## config.mk

```make
export PLATFORM = asap7
export DESIGN_NAME = otter_mem_arbiter_flat
export DESIGN_NICKNAME = d
export VERILOG_FILES = /design/src/rtl/otter_mem_arbiter_if.sv /design/src/rtl/otter_mem_arbiter.sv /design/src/flat_wrapper.sv
export SDC_FILE = /design/constraint.sdc
export NUM_CORES = 1
export LEC_CHECK = 0
export BUFFER_PORTS_ARGS = -buffer_cell BUFx4_ASAP7_75t_R
export CORE_MARGIN = 2
export CORE_UTILIZATION = 32
export CORNER = WC
export CTS_BUF_LIST = BUFx8_ASAP7_75t_R
export CTS_CLUSTER_SIZE = 8
export DETAILED_ROUTE_END_ITERATION = 12
export PLACE_DENSITY_LB_ADDON = 0.15
export SYNTH_ARGS = -nofsm -noshare
export SYNTH_HDL_FRONTEND = slang
export SYNTH_SLANG_ARGS = --single-unit
export TNS_END_PERCENT = 1
```

## constraint.sdc

```tcl
# times in ps, capacitances in fF
create_clock -name clk -period 360 [get_ports clk]
set_input_delay 54 -clock clk [delete_from_list [all_inputs] [get_ports clk]]
set_output_delay 54 -clock clk [all_outputs]
set_load 5 [all_outputs]
```

## src/rtl/otter_mem_arbiter_if.sv

```systemverilog
// Shared data-memory port bundle for otter_mem_arbiter.
// Carries both requester handshakes and the synchronous-read memory port.
interface otter_mem_arbiter_if #(
    parameter int ADDR_W = 32,
    parameter int DATA_W = 32
);
    logic              req0;
    logic              we0;
    logic [ADDR_W-1:0] addr0;
    logic [DATA_W-1:0] wdata0;
    logic [1:0]        size0;
    logic              ack0;
    logic [DATA_W-1:0] rdata0;

    logic              req1;
    logic              we1;
    logic [ADDR_W-1:0] addr1;
    logic [DATA_W-1:0] wdata1;
    logic [1:0]        size1;
    logic              ack1;
    logic [DATA_W-1:0] rdata1;

    logic [ADDR_W-1:0] mem_addr;
    logic [DATA_W-1:0] mem_wdata;
    logic [1:0]        mem_size;
    logic              mem_rden;
    logic              mem_we;
    logic [DATA_W-1:0] mem_rdata;

    logic              busy;
    logic              owner;

    modport slave (
        input  req0, we0, addr0, wdata0, size0,
        input  req1, we1, addr1, wdata1, size1,
        input  mem_rdata,
        output ack0, rdata0, ack1, rdata1,
        output mem_addr, mem_wdata, mem_size, mem_rden, mem_we,
        output busy, owner
    );

    modport master (
        output req0, we0, addr0, wdata0, size0,
        output req1, we1, addr1, wdata1, size1,
        output mem_rdata,
        input  ack0, rdata0, ack1, rdata1,
        input  mem_addr, mem_wdata, mem_size, mem_rden, mem_we,
        input  busy, owner
    );
endinterface

```

## src/rtl/otter_mem_arbiter.sv

```systemverilog
// Two-requester arbiter serialising accesses onto one 1-cycle-latency memory port.
// Define ARB_FIXED_PRIO_EN for fixed priority (requester 0 wins ties); default is round-robin.
module otter_mem_arbiter #(
    parameter int ADDR_W = 32,
    parameter int DATA_W = 32
) (
    input logic                 clk,
    input logic                 RST,
    otter_mem_arbiter_if.slave  bus
);
    typedef enum logic [1:0] {
        ST_IDLE,
        ST_ACCESS,
        ST_RESP
    } state_t;

    state_t            state;
    state_t            state_nxt;
    logic              owner_q;
    logic              owner_nxt;
    logic              tie_pick;
    logic              we_sel;
    logic [ADDR_W-1:0] addr_sel;
    logic [DATA_W-1:0] wdata_sel;
    logic [1:0]        size_sel;
    logic [DATA_W-1:0] rd_sel;

`ifdef ARB_FIXED_PRIO_EN
    always_comb tie_pick = 1'b0;
`else
    logic last_q;

    // last starts at 1 so the first tie after reset goes to requester 0
    always_ff @(posedge clk or posedge RST) begin
        if (RST)
            last_q <= 1'b1;
        else if (state == ST_RESP)
            last_q <= owner_q;
    end

    always_comb tie_pick = ~last_q;
`endif

    always_ff @(posedge clk or posedge RST) begin
        if (RST) begin
            state   <= ST_IDLE;
            owner_q <= 1'b0;
        end else begin
            state   <= state_nxt;
            owner_q <= owner_nxt;
        end
    end

    always_comb begin
        state_nxt = state;
        owner_nxt = owner_q;
        case (state)
            ST_IDLE: begin
                if (bus.req0 || bus.req1) begin
                    state_nxt = ST_ACCESS;
                    if (bus.req0 && bus.req1)
                        owner_nxt = tie_pick;
                    else
                        owner_nxt = bus.req1;
                end
            end
            ST_ACCESS: state_nxt = ST_RESP;
            ST_RESP:   state_nxt = ST_IDLE;
            default:   state_nxt = ST_IDLE;
        endcase
    end

    always_comb begin
        we_sel    = owner_q ? bus.we1    : bus.we0;
        addr_sel  = owner_q ? bus.addr1  : bus.addr0;
        wdata_sel = owner_q ? bus.wdata1 : bus.wdata0;
        size_sel  = owner_q ? bus.size1  : bus.size0;
        rd_sel    = we_sel ? '0 : bus.mem_rdata;
    end

    // Outputs decode purely from registered state, so reset clears them asynchronously
    always_comb begin
        bus.ack0      = 1'b0;
        bus.ack1      = 1'b0;
        bus.rdata0    = '0;
        bus.rdata1    = '0;
        bus.mem_addr  = '0;
        bus.mem_wdata = '0;
        bus.mem_size  = '0;
        bus.mem_rden  = 1'b0;
        bus.mem_we    = 1'b0;
        bus.busy      = (state != ST_IDLE);
        bus.owner     = owner_q;
        case (state)
            ST_ACCESS: begin
                bus.mem_addr  = addr_sel;
                bus.mem_wdata = wdata_sel;
                bus.mem_size  = size_sel;
                bus.mem_rden  = ~we_sel;
                bus.mem_we    = we_sel;
            end
            ST_RESP: begin
                if (owner_q) begin
                    bus.ack1   = 1'b1;
                    bus.rdata1 = rd_sel;
                end else begin
                    bus.ack0   = 1'b1;
                    bus.rdata0 = rd_sel;
                end
            end
            default: ;
        endcase
    end
endmodule
```

## src/flat_wrapper.sv

```systemverilog
// flat-port wrapper written by rule: the top's interface ports become plain ports
module otter_mem_arbiter_flat 
#(
    parameter int ADDR_W = 32,
    parameter int DATA_W = 32
)
  (clk, RST, bus_req0, bus_we0, bus_addr0, bus_wdata0, bus_size0, bus_req1, bus_we1, bus_addr1, bus_wdata1, bus_size1, bus_mem_rdata, bus_ack0, bus_rdata0, bus_ack1, bus_rdata1, bus_mem_addr, bus_mem_wdata, bus_mem_size, bus_mem_rden, bus_mem_we, bus_busy, bus_owner);
  otter_mem_arbiter_if #(.ADDR_W(ADDR_W), .DATA_W(DATA_W)) bus_i ();
  input logic clk;
  input logic RST;
  input wire logic [$bits(bus_i.req0)-1:0] bus_req0;
  input wire logic [$bits(bus_i.we0)-1:0] bus_we0;
  input wire logic [$bits(bus_i.addr0)-1:0] bus_addr0;
  input wire logic [$bits(bus_i.wdata0)-1:0] bus_wdata0;
  input wire logic [$bits(bus_i.size0)-1:0] bus_size0;
  input wire logic [$bits(bus_i.req1)-1:0] bus_req1;
  input wire logic [$bits(bus_i.we1)-1:0] bus_we1;
  input wire logic [$bits(bus_i.addr1)-1:0] bus_addr1;
  input wire logic [$bits(bus_i.wdata1)-1:0] bus_wdata1;
  input wire logic [$bits(bus_i.size1)-1:0] bus_size1;
  input wire logic [$bits(bus_i.mem_rdata)-1:0] bus_mem_rdata;
  output wire logic [$bits(bus_i.ack0)-1:0] bus_ack0;
  output wire logic [$bits(bus_i.rdata0)-1:0] bus_rdata0;
  output wire logic [$bits(bus_i.ack1)-1:0] bus_ack1;
  output wire logic [$bits(bus_i.rdata1)-1:0] bus_rdata1;
  output wire logic [$bits(bus_i.mem_addr)-1:0] bus_mem_addr;
  output wire logic [$bits(bus_i.mem_wdata)-1:0] bus_mem_wdata;
  output wire logic [$bits(bus_i.mem_size)-1:0] bus_mem_size;
  output wire logic [$bits(bus_i.mem_rden)-1:0] bus_mem_rden;
  output wire logic [$bits(bus_i.mem_we)-1:0] bus_mem_we;
  output wire logic [$bits(bus_i.busy)-1:0] bus_busy;
  output wire logic [$bits(bus_i.owner)-1:0] bus_owner;
  assign bus_i.req0 = bus_req0;
  assign bus_i.we0 = bus_we0;
  assign bus_i.addr0 = bus_addr0;
  assign bus_i.wdata0 = bus_wdata0;
  assign bus_i.size0 = bus_size0;
  assign bus_i.req1 = bus_req1;
  assign bus_i.we1 = bus_we1;
  assign bus_i.addr1 = bus_addr1;
  assign bus_i.wdata1 = bus_wdata1;
  assign bus_i.size1 = bus_size1;
  assign bus_i.mem_rdata = bus_mem_rdata;
  assign bus_ack0 = bus_i.ack0;
  assign bus_rdata0 = bus_i.rdata0;
  assign bus_ack1 = bus_i.ack1;
  assign bus_rdata1 = bus_i.rdata1;
  assign bus_mem_addr = bus_i.mem_addr;
  assign bus_mem_wdata = bus_i.mem_wdata;
  assign bus_mem_size = bus_i.mem_size;
  assign bus_mem_rden = bus_i.mem_rden;
  assign bus_mem_we = bus_i.mem_we;
  assign bus_busy = bus_i.busy;
  assign bus_owner = bus_i.owner;
  otter_mem_arbiter #(.ADDR_W(ADDR_W), .DATA_W(DATA_W)) u_core (.clk(clk), .RST(RST), .bus(bus_i));
endmodule
```

==> results of run 1 <==
==> area by class of cell <==
| cell class | count | share of cell area |
|---|---|---|
| inverters | 7 | 0.00509 |
| multi-input cells | 279 | 0.375 |
| repair buffers | 334 | 0.560 |
| tie cells | 4 | 0.00244 |
| well taps | 72 | 0.0293 |
| flip-flops and latches | 4 | 0.0212 |
| clock buffers | 3 | 0.00733 |
==> logic make-up after synthesis <==
family                 count (synthesis)
AOI/OAI and AO/OA                     71
and+or+nand+nor                      208
other                                  1
DFF                                    4
buffers and inverters                 38
==> cells in the final DEF (no fill, tap or decap) <==
cell type | Yosys | routed
AND2x2_ASAP7_75t_R | 170 | 165
AND2x4_ASAP7_75t_R | 30 | 35
AND3x1_ASAP7_75t_R | 3 | 1
AND3x2_ASAP7_75t_R | 0 | 1
AND3x4_ASAP7_75t_R | 0 | 1
AND4x2_ASAP7_75t_R | 1 | 1
AO21x1_ASAP7_75t_R | 68 | 68
BUFx12f_ASAP7_75t_R | 1 | 4
BUFx2_ASAP7_75t_R | 16 | 8
BUFx3_ASAP7_75t_R | 5 | 3
BUFx4_ASAP7_75t_R | 0 | 188
BUFx4f_ASAP7_75t_R | 3 | 2
BUFx6f_ASAP7_75t_R | 6 | 129
BUFx8_ASAP7_75t_R | 0 | 3
DFFASRHQNx1_ASAP7_75t_R | 4 | 4
INVx1_ASAP7_75t_R | 6 | 5
INVx2_ASAP7_75t_R | 0 | 1
INVx4_ASAP7_75t_R | 0 | 1
NAND2x1_ASAP7_75t_R | 1 | 1
NOR2x1_ASAP7_75t_R | 2 | 1
NOR2x2_ASAP7_75t_R | 0 | 1
NOR3x1_ASAP7_75t_R | 1 | 1
OA211x2_ASAP7_75t_R | 1 | 1
OA21x2_ASAP7_75t_R | 1 | 1
OA22x2_ASAP7_75t_R | 1 | 1
TIEHIx1_ASAP7_75t_R | 1 | 4
==> routing by layer <==
layer | vias up | wire length, um
M5 | 0 | 228
M6 | 0 | 0
M7 | - | 0
M2 | 1897 | 524
M1 | 1620 | -
M4 | 195 | 320
M3 | 411 | 700
==> repair_timing <==
action,4_1_cts,5_1_grt
hold buffers,0,0
gates cloned,4,0
setup buffers,1,1
gates resized for setup,128,133
pin swaps,20,11
endpoints found under the setup margin,135,136
==> path summary, 6_finish.rpt <==
| path | start | endpoint | depth (start not counted) |
|---|---|---|---|
| worst max-delay path | u_core.bus.owner$_DFFE_PP0P_ | bus_mem_rden | 6 |
| worst min-delay path | RST | u_core.state[0]$_DFFE_PP0P_ | 2 |
| worst max register to register | u_core.state[1]$_DFFE_PP0P_ | u_core.bus.owner$_DFFE_PP0P_ | 4 |
| worst min register to register | u_core.last_q$_DFFE_PP1P_ | u_core.last_q$_DFFE_PP1P_ | 2 |
| max in group asynchronous | RST | u_core.last_q$_DFFE_PP1P_ | 2 |
| min in group clk | bus_req0 | u_core.state[0]$_DFFE_PP0P_ | 2 |
==> state kept, by name, summed over array words and instances, names as in the netlist <==
| register | cells |
|---|---|
| u_core.last_q | 1 |
| u_core.state | 2 |
| u_core.bus.owner | 1 |
==> stage by stage <==
step / TNS (ps) / std cells / area, sq um
6_report: -8331 / 703 / 71.6
5_1_grt: -9400 / 703 / 71.6
4_1_cts: -8786 / 702 / 68.2
3_5_place_dp: -2161 / 694 / 64.3
3_3_place_gp: -1697 / 694 / 64.3
2_1_floorplan: 0 / 325 / 31.5
==> power by group <==
| part | switching, W | internal [W] | total [W] |
|---|---|---|---|
| Sequential | 0.00000452 | 0.0000183 | 0.0000228 |
| Combinational | 0.000360 | 0.000425 | 0.000786 |
| Clock | 0.00000497 | 0.0000220 | 0.0000269 |
| Total | 0.000369 | 0.000465 | 0.000836 |
==> results.md, run 1 <==
- The mean post-synth cell area is 0.0974 sq um.
- The detailed-route via count is 4,123.
- Timing analysis after detailed placement gives a worst setup slack of -25.1 ps.
- The smallest hold slack is 21.3 ps.
- Sorting the synthesized cells by area gives the leading types as AND2x2_ASAP7_75t_R, AO21x1_ASAP7_75t_R, AND2x4_ASAP7_75t_R.
- The highest fanout seen on the critical path is 8.
- Overall power consumption after layout is estimated at 0.000836 W.
- The final routed wire length divided by cell count is 2.52 um.
- Once detailed placement completed, the half-perimeter wirelength came to 1510 um.
- The number of global-route vias before repair is 4,071.
- The commonest cells after synthesis are AND2x2_ASAP7_75t_R, AO21x1_ASAP7_75t_R, AND2x4_ASAP7_75t_R.
- In this design, the stage delay of the slowest critical-path cell is 96 ps.
- The compound-gate portion of the synthesized area was 0.201.
- STA classifies the critical path startpoint as a flip-flop.
- The transition time at the pin with the least slew margin is 83.0 ps.
- The detail route stage leaves a number of antenna-violating nets equal to 0.
- The simple-gate area share of the yosys netlist is 0.640.
- Of the total synthesized cell area, the portion taken by XOR and XNOR cells is 0.
- In this run the number of H-tree levels came out at 1.
- The worst setup path category is reg -> out.
- In this run, the number of DRC markers left after iteration 0 of detailed routing was 43.
- VDD sags by at most 5010 uV.
- The total length of routed wires is 1770 um.
- The worst setup path is captured at an output pin.
- TritonCTS built the clock tree.
- In this run the core area contains 36 standard-cell rows.
- The share of the synthesized area in the top cell type is 0.474.
- The tool flagged a number of max-cap violations equal to 0.
- The global-route track usage on M2 is 0.172.
- The leakage power is 1660 nW.
- The initial core utilization is 0.328.
- The most common cell in the synthesized netlist is AND2x2_ASAP7_75t_R.
- The growth of design area from synthesis to finish is 129%.
- The wire length of the first global-routing pass is 2460 um.
- Registers take 1.52 sq um.
- For this design, the slowest cell found on the critical path is DFFASRHQNx1_ASAP7_75t_R.
- In this run the tightest slew margin relative to its limit is 0.741.
- Walking the worst path, the cells encountered are BUFx6f -> INVx4 -> BUFx6f -> AO21x1 -> NOR3x1 -> BUFx4.
- The Yosys warning count is 1.
- For this design the ratio of total power to cell area is 11,700 mW/mm^2.
- The number of antenna diodes in the final layout is 0.
- The total clock buffers created by CTS is 3.
- For this run, the share of the core covered by cells in the final layout is 0.750.
- Setup repair after global routing could not meet its margin everywhere.
- The global router's overall resource usage is 0.101.
- The smallest clock period supported by the final layout is computed as 431 ps.
- After filler insertion, the fill cell instance count of the layout stands at 475.
- Timing would allow up to 2320 MHz.
- M3 is the most crowded layer.
- The total of buffers placed on input and output ports is 305.
- The clock root buffer master is BUFx8_ASAP7_75t_R.
- The number of iterations in the first detailed-routing pass is 4.
- The total congestion overflow after global routing is 0.
- The longest clock path from root to sink contains 2 buffers.
- The I/O pin total is 306.
- The placeable core region is 95.5 sq um.
- The remaining routing DRC violations is 0.
- For this run, the register share of the synthesized area comes to 0.0484.
- The sink count of the clock tree is 4.
- The final hold violation count is 0.
- The combinational family with the most area after synthesis is simple AND/OR/NAND/NOR gates.
- The number of nets in the layout is 803.
- In this run, synthesis produced a sequential element count of 4.
- The class of the worst hold path is in -> async.
- On the critical path the largest part of the delay comes from buffers and inverters.
- In the synthesized netlist, the number of instances is 322.
- Measured along the x axis, the die boundary spans 13.9 um.
- At the worst endpoint, the required time is 306 ps.
- The largest area contributor in the netlist is AND2x2_ASAP7_75t_R.
- For this run, the leading register cell type out of synthesis is DFFASRHQNx1_ASAP7_75t_R.
- The largest net degree at the start of global routing is 32.
- In the post-route analysis, the smallest setup slack over all paths is -71.4 ps.
- The setup check on the worst reg-to-reg path leaves a slack of 68 ps.
- The run finished, with violations left.
- The final cycle utilization of the critical path is 1.20.
- For the final database, setup skew stands at 0.765 ps.
- The final reports fail on setup timing.
- Setup violations remaining at the end of the flow were counted as 136.
- The cell type with the highest occurrence count on the critical path is BUFx6f_ASAP7_75t_R.
- The share of final-layout standard cells stronger than drive strength 1 is 0.865.
- The total die area is 193 sq um.
- The cell area that synthesis handed to floorplanning was 31.3 sq um.
- The final count of pins violating max slew is 0.
- The die extent in y is 13.9 um.
- The multi-input logic area is 26.8 sq um.
- The clock reaches the later pin of the worst-skew pair after 57 ps.
- The clock slew at the register clock pins of the worst setup and hold paths is 13 ps.
- In the global route stage, M3 resource usage came out at 0.174.
- The average via count per standard cell is 5.86.
- The buffering stage count on the worst path with inverters included is 4.
- After synthesis, the share of flip-flops with an asynchronous set or reset is 1.00.
- Routability-driven placement finished with a final weighted congestion of 0.569.
- The count of unique library cells instantiated by Yosys is 20.
- In the global route stage, M4 resource usage came out at 0.0922.
- STA puts the critical path data arrival time at 377 ps.
- The adder and majority gate portion of the synthesized area is 0.
Note: power is estimated with default switching activity, not from simulation.
==> run 2: changes to the inputs <==
- TNS_END_PERCENT: 1 -> unset
==> run 2 against run 1 <==
The run still ends with setup timing unresolved. Clock-buffer cell count is the same. Clock skew is essentially flat. Register-to-register slack gained 11 ps. Cell count is the same. Highest routed layer unchanged.
==> results.md, run 2 (synthesized netlist as in run 1, its figures left out) <==
- The count of endpoints failing setup in the final report is 135 (-0.74%).
- The power share of the clock group was 0.034 (+0.002).
- The largest stage delay on the critical path is 96 ps (about the same).
- The power spent charging and discharging nets is 0.000359 W (-2.8%).
- Setup repair after global routing could not meet its margin everywhere.
- The leakage power came to 1520 nW (-8.3%).
- The multi-input logic area is 26.6 sq um (-1.1%).
- The number of placed instances, taps included is 694 (unchanged).
- The critical path arrival was 383 ps (+6 ps).
- The worst setup path is captured at an output pin.
- The clock insertion delay at the later pin of the skew report was 57 ps (about the same).
- The number of placement rows was 36 (unchanged).
- The final routed wire length divided by cell count is 2.42 um (-4.1%).
- The maximum vdd drop came to 4980 uV (-0.63%).
- The number of cells in the finished layout apart from fillers is 703 (unchanged).
- The largest net degree at the start of global routing is 32 (unchanged).
- The final cycle utilization of the critical path is 1.21 (+0.0154).
- The global router's overall resource usage is 0.102 (+0.000811).
- The setup slack of the critical path after layout is -76.9 ps (-5.56 ps).
- The sink count of the clock tree is 4 (unchanged).
- The buffering stage count on the worst path with inverters included is 3 (-1).
- The detailed-route via count came to 4,041 (-2.0%).
- The post-route cell area is 68.8 sq um (-3.9%).
- The total length of routed wires is 1700 um (-4.1%).
- The initial core utilization is 0.328 (unchanged).
- The signal on the critical path passes through BUFx6f -> BUFx6f -> AND2x2 -> AO21x1 -> AND2x2 -> BUFx4.
- The number of antenna repair diodes is 0 (unchanged).
- The clock slew at the register clock pins of the worst setup and hold paths is 13 ps (about the same).
- The I/O pin total is 306 (unchanged).
- The final total power came to 0.000801 W (-4.2%).
- The wire length of the first global-routing pass came to 2470 um (+0.45%).
- The count of max-cap constraint violations is 0 (unchanged).
- The run finished, with violations left.
- The number of nets in the layout is 803 (unchanged).
- The final count of pins violating max slew came to 0 (unchanged).
- The number of global-route vias before repair is 4,083 (+0.29%).
- More flip-flops sit in one register than any other, and that register is u_core.state.
- The class of the worst hold path is in -> async.
- The placeable core region was 95.5 sq um (unchanged).
- The die extent in y is 13.9 um (unchanged).
- The average via count per standard cell came to 5.75 (-2.0%).
- The level count of the clock H-tree is 1 (unchanged).
- The checks that failed: setup timing.
- The worst slew margin relative to its limit is 0.781 (+0.0404).
- The total congestion overflow after global routing was 0 (unchanged).
- The routability congestion estimate is 0.569 (unchanged).
- The switching part of the total power is 0.448 (+0.00607).
- The critical path is of the reg -> out type.
- The total clock buffers created by CTS is 3 (unchanged).
- The transition time at the pin with the least slew margin is 70.0 ps (-12.9 ps).
- The remaining routing DRC violations is 0 (unchanged).
- The total of buffers placed on input and output ports was 305 (unchanged).
- The TritonCTS clock tree is built.
- The final worst clock skew was 0.814 ps (+0.0490 ps).
- Leaving out fill and tap cells, the most frequent cells in the layout are BUFx4_ASAP7_75t_R, AND2x2_ASAP7_75t_R, BUFx6f_ASAP7_75t_R.
- The proportion of power drawn by combinational gates was 0.938 (-0.003).
- The highest fanout seen on the critical path is 20 (+12).
- The cell-internal power is 0.000441 W (-5.2%).
- The top achievable clock speed came to 2290 MHz (-1.3%).
- The first element of the critical path is u_core.bus.owner$_DFFE_PP0P_.
- The layout filler cell count is 516 (+8.6%).
- The number of iterations in the first detailed-routing pass is 3 (-1).
- The violation count after the first detailed-routing iteration came to 10 (-77%).
- The area growth from synthesis to layout is 120%.
- For this design, the slowest cell found on the critical path is DFFASRHQNx1_ASAP7_75t_R.
- The type of element launching the critical path is a flip-flop.
- The final hold violation count was 0 (unchanged).
- The width of the chip is 13.9 um (unchanged).
- Among cell families on the critical path, the largest total delay comes from buffers and inverters.
- The number of nets with antenna violations after routing is 0 (unchanged).
- The flip-flop count of the largest register, all copies and words added came to 2 (unchanged).
- The total die area is 193 sq um (unchanged).
- The final HPWL from detailed placement is 1510 um (unchanged).
- The required time of the critical path is 306 ps (about the same).
- The power density over cell area is 11,600 mW/mm^2 (-0.23%).
- The clock root buffer master is BUFx8_ASAP7_75t_R.
- The total placed instance area is 64.3 sq um (unchanged).
- The share of power burned in registers was 0.028 (about the same).
- The share of final-layout standard cells stronger than drive strength 1 is 0.864 (-0.00158).
- The worst register-to-register path begins at u_core.state[1]$_DFFE_PP0P_.
- The sequential cell area is 1.52 sq um (unchanged).
- The time the final worst path needs with I/O delays and setup came to 437 ps (+5.56 ps).
- Leaving out fill and tap cells, the most frequent cell in the layout is BUFx4_ASAP7_75t_R.
- The largest buffer count on any clock path is 2 (unchanged).
## run 2: changes by cell type in the layout (fill, tap and decap cells not counted)
cell,previous run,this run
NOR2x2_ASAP7_75t_R,1,0
BUFx4f_ASAP7_75t_R,2,6
AND2x2_ASAP7_75t_R,165,169
INVx3_ASAP7_75t_R,0,1
BUFx2_ASAP7_75t_R,8,7
BUFx6f_ASAP7_75t_R,129,73
BUFx12f_ASAP7_75t_R,4,3
NOR2x1_ASAP7_75t_R,1,2
INVx4_ASAP7_75t_R,1,0
AND2x4_ASAP7_75t_R,35,31
BUFx4_ASAP7_75t_R,188,242
## run 2: area by class of cell
cell class	instances	share of cell area
Timing Repair Buffer	334	0.546
Multi-Input combinational cell	279	0.386
Tap cell	72	0.0305
Sequential cell	4	0.0220
Clock buffer	3	0.00763
Inverter	7	0.00508
Tie cell	4	0.00254
## run 2: what timing repair did
item                       in CTS  in global routing
setup endpoints to repair     135                136
hold buffers                    0                  0
gates cloned                    4                  0
setup buffers                   2                  0
resized for setup              94                 51
pin swaps                       7                 10
## run 2: metal layers
metal | global-route usage | share of wire | wire length (um)
M2 | 0.177 | 0.30 | 518
M3 | 0.177 | 0.38 | 647
M4 | 0.0869 | 0.18 | 307
M5 | 0.0705 | 0.13 | 228
M6 | 0 | 0 | 0
M7 | 0 | 0 | 0
## run 2: final timing paths
check	end	slack [ps]	depth (start not counted)
worst max-delay path	bus_mem_wdata[11]	-77	6
worst min-delay path	u_core.state[0]$_DFFE_PP0P_	21	2
worst max register to register	u_core.bus.owner$_DFFE_PP0P_	80	4
worst min register to register	u_core.last_q$_DFFE_PP1P_	108	2
max in group asynchronous	u_core.last_q$_DFFE_PP1P_	300	2
min in group clk	u_core.state[0]$_DFFE_PP0P_	62	2
## run 2: power by group through the flow
stage | registers [W] | logic (W) | clock network, W
2_1_floorplan | 0.0000226 | 0.000486 | 0
3_3_place_gp | 0.0000225 | 0.000700 | 0
3_5_place_dp | 0.0000227 | 0.000704 | 0
4_1_cts | 0.0000224 | 0.000749 | 0.0000273
5_1_grt | 0.0000228 | 0.000781 | 0.0000280
6_report | 0.0000224 | 0.000752 | 0.0000270
## run 2: worst reg2reg max path, stage delays in order, from the launching register on
cell and delay, ps:
DFFASRHQNx1_ASAP7_75t_R 104, BUFx2_ASAP7_75t_R 42, BUFx2_ASAP7_75t_R 33, AND3x1_ASAP7_75t_R 38, OA22x2_ASAP7_75t_R 33
## run 2: per-stage QoR
| stage | setup TNS (ps) | util | worst slack, ps | hold slack [ps] |
|---|---|---|---|---|
| 2_1_floorplan | 0 | - | 7.56 | 39.1 |
| 3_3_place_gp | -1697 | 0.673 | -21.6 | 80.7 |
| 3_5_place_dp | -2161 | 0.673 | -25.1 | 82.5 |
| 4_1_cts | -8968 | 0.707 | -76.6 | 21.9 |
| 5_1_grt | -9920 | 0.720 | -85.7 | 21.8 |
| 6_report | -8803 | 0.720 | -76.9 | 21.2 |
==> run 3: changes to the inputs <==
- TNS_END_PERCENT: unset -> 5
==> run 3 against run 2 <==
The run still ends with setup timing unresolved. Maximum frequency up 0.69%. Via count up 2.6%. Routed wire length up 5.1%. Largest cell class unchanged. Cell count unchanged.
==> results.md, run 3 (synthesized netlist as in run 1, its figures left out) <==
- The top achievable clock speed is 2300 MHz (+0.69%).
- The clock insertion delay at the later pin of the skew report came to 57 ps (about the same).
- The global-route track usage on M2 is 0.172 (-0.00484).
- The total length of routed M4 wires is 332 um (+8.1%).
- The library cells used most frequently in the layout, excluding fill and tap cells, are BUFx4_ASAP7_75t_R, AND2x2_ASAP7_75t_R, BUFx6f_ASAP7_75t_R.
- The transition time at the pin with the least slew margin came to 83.0 ps (+13.0 ps).
- The class of the worst hold path is in -> async.
- The remaining routing DRC violations is 0 (unchanged).
- The routed length on M3 is 703 um (+8.7%).
- The total of buffers placed on input and output ports came to 305 (unchanged).
- The sink count of the clock tree is 4 (unchanged).
- The die extent in y is 13.9 um (unchanged).
- The placement-stage worst setup slack is -25.1 ps (unchanged).
- TritonCTS built the clock tree.
- The number of placement rows came to 36 (unchanged).
- The checks that failed: setup timing.
- The post-route core utilization is 0.751 (+0.0308).
- The register bank with the most flops is u_core.state.
- The total placed instance area is 64.3 sq um (unchanged).
- The worst slew margin relative to its limit came to 0.741 (-0.0405).
- The share of final-layout standard cells stronger than drive strength 1 came to 0.865 (+0.00158).
- The routability congestion estimate came to 0.569 (unchanged).
- The final worst clock skew is 0.746 ps (-0.0679 ps).
- STA classifies the critical path endpoint as an output pin.
- The clock slew at the register clock pins of the worst setup and hold paths is 13 ps (about the same).
- The leakage power came to 1670 nW (+9.3%).
- The largest net degree at the start of global routing is 32 (unchanged).
- The total congestion overflow after global routing is 0 (unchanged).
- The number of iterations in the first detailed-routing pass is 4 (+1).
- The level count of the clock H-tree is 1 (unchanged).
- The setup slack of the critical path after layout came to -74.0 ps (+2.98 ps).
- The flow ran to the end, but the final reports show violations.
- In this run the critical register-to-register path is captured at u_core.bus.owner$_DFFE_PP0P_.
- The setup total negative slack came to -8355 ps (+448 ps).
- The total clock buffers created by CTS is 3 (unchanged).
- The total die area is 193 sq um (unchanged).
- The average via count per standard cell is 5.90 (+2.6%).
- The wire length of the first global-routing pass is 2460 um (-0.44%).
- The detailed-routing wirelength on M2 is 520 um (+0.39%).
- The cell sitting at the root of the clock tree is a BUFx8_ASAP7_75t_R.
- The maximum vdd drop is 4950 uV (-0.43%).
- The highest fanout seen on the critical path is 31 (+55%).
- The critical path in this run is classified as reg -> out.
- The count of endpoints failing setup in the final report is 136 (+0.74%).
- The number of nets in the layout is 803 (unchanged).
- The count of max-cap constraint violations came to 0 (unchanged).
- Setup repair after global routing could not meet its margin everywhere.
- The initial core utilization came to 0.328 (unchanged).
- The fraction of M4 tracks used by global routing was 0.0922 (+0.00528).
- The flip-flop count of the largest register, all copies and words added was 2 (unchanged).
- The number of global-route vias before repair is 4,070 (-0.32%).
- The minimum setup slack among reg-to-reg paths came to 68 ps (-12 ps).
- The number of nets with antenna violations after routing is 0 (unchanged).
- The width of the chip came to 13.9 um (unchanged).
- The placeable core region is 95.5 sq um (unchanged).
- The final hold violation count is 0 (unchanged).
- The final HPWL from detailed placement is 1510 um (unchanged).
- The final routed wire length divided by cell count is 2.54 um (+5.1%).
- The commonest non-fill, non-tap cell in the layout is BUFx4_ASAP7_75t_R.
- The violation count after the first detailed-routing iteration came to 51 (+41).
- The most used routing layer is M3.
- The largest buffer count on any clock path was 2 (unchanged).
- The required time of the critical path is 306 ps (about the same).
- The final count of pins violating max slew came to 0 (unchanged).
- The time the final worst path needs with I/O delays and setup is 434 ps (-2.98 ps).
- The power density over cell area was 11,700 mW/mm^2 (+0.24%).
- The length in cells of the worst reg-to-reg path is 4 (unchanged).
- The M3 track demand over resource in global routing came to 0.174 (-0.00294).
- The type of element launching the critical path is a flip-flop.
- The critical path arrival is 380 ps (-3 ps).
- The total length of routed wires is 1790 um (+5.1%).
- The global router's overall resource usage is 0.101 (-0.000811).
- The final cycle utilization of the critical path is 1.21 (-0.00829).
- The startpoint identified for the worst register-to-register timing path is u_core.state[1]$_DFFE_PP0P_.
- The detailed-route via count is 4,148 (+2.6%).
- The smallest hold slack is 21.3 ps (+0.170 ps).
- The I/O pin total is 306 (unchanged).
- The number of antenna repair diodes was 0 (unchanged).
- The post-route cell area is 71.8 sq um (+4.3%).
- Compared with the post-synthesis result, the final layout area differs by 129%.
==> run 3: worst max-delay path by stage <==
stage / slack, ps / start / cells past startpoint / endpoint
2_1_floorplan: 8 / u_core.bus.owner$_DFFE_PP0P_ / 6 / bus_mem_size[0]
3_3_place_gp: -22 / u_core.bus.owner$_DFFE_PP0P_ / 6 / bus_mem_wdata[13]
3_5_place_dp: -25 / u_core.bus.owner$_DFFE_PP0P_ / 6 / bus_rdata1[21]
4_1_cts: -77 / u_core.bus.owner$_DFFE_PP0P_ / 6 / bus_mem_wdata[11]
5_1_grt: -83 / u_core.bus.owner$_DFFE_PP0P_ / 6 / bus_mem_addr[9]
6_report: -74 / u_core.bus.owner$_DFFE_PP0P_ / 6 / bus_mem_addr[13]
==> run 3: cell type report <==
class	instances	area [sq um]
Tie cell	4	0.175
Sequential cell	4	1.52
Inverter	7	0.365
Clock buffer	3	0.525
Timing Repair Buffer	334	40.1
Multi-Input combinational cell	279	27.0
Tap cell	72	2.10
Fill cell	467	23.8
==> run 3: worst max-delay path, stage by stage, from the launching register on <==
cell and delay (ps):
DFFASRHQNx1_ASAP7_75t_R 96, BUFx6f_ASAP7_75t_R 47, BUFx12f_ASAP7_75t_R 36, AND2x2_ASAP7_75t_R 39, AO21x1_ASAP7_75t_R 34, AND2x2_ASAP7_75t_R 32, BUFx6f_ASAP7_75t_R 30
==> run 3: metal layers <==
metal  vias up  part of all wire
M1        1620                 -
M2        1917              0.29
M3         414              0.39
M4         197              0.19
M5           0              0.13
M6           0                 0
M7           -                 0
==> run 3: repair_timing <==
action | 4_1_cts | 5_1_grt
resized for setup | 128 | 135
setup buffers | 1 | 1
cloned | 4 | 0
pin swaps | 20 | 14
hold buffers | 0 | 0
setup endpoints to repair | 135 | 136
==> run 3: report_power, final <==
part           switching, W  internal, W  total [W]
clock network    0.00000496    0.0000220  0.0000269
logic              0.000361     0.000425   0.000788
registers        0.00000452    0.0000183  0.0000228
==> run 3: through the flow <==
stage                     std cells  power (W)
after global placement          694   0.000722
after global routing            703   0.000868
after detailed placement        694   0.000726
final                           703   0.000838
after floorplan                 325   0.000509
after CTS                       702   0.000802
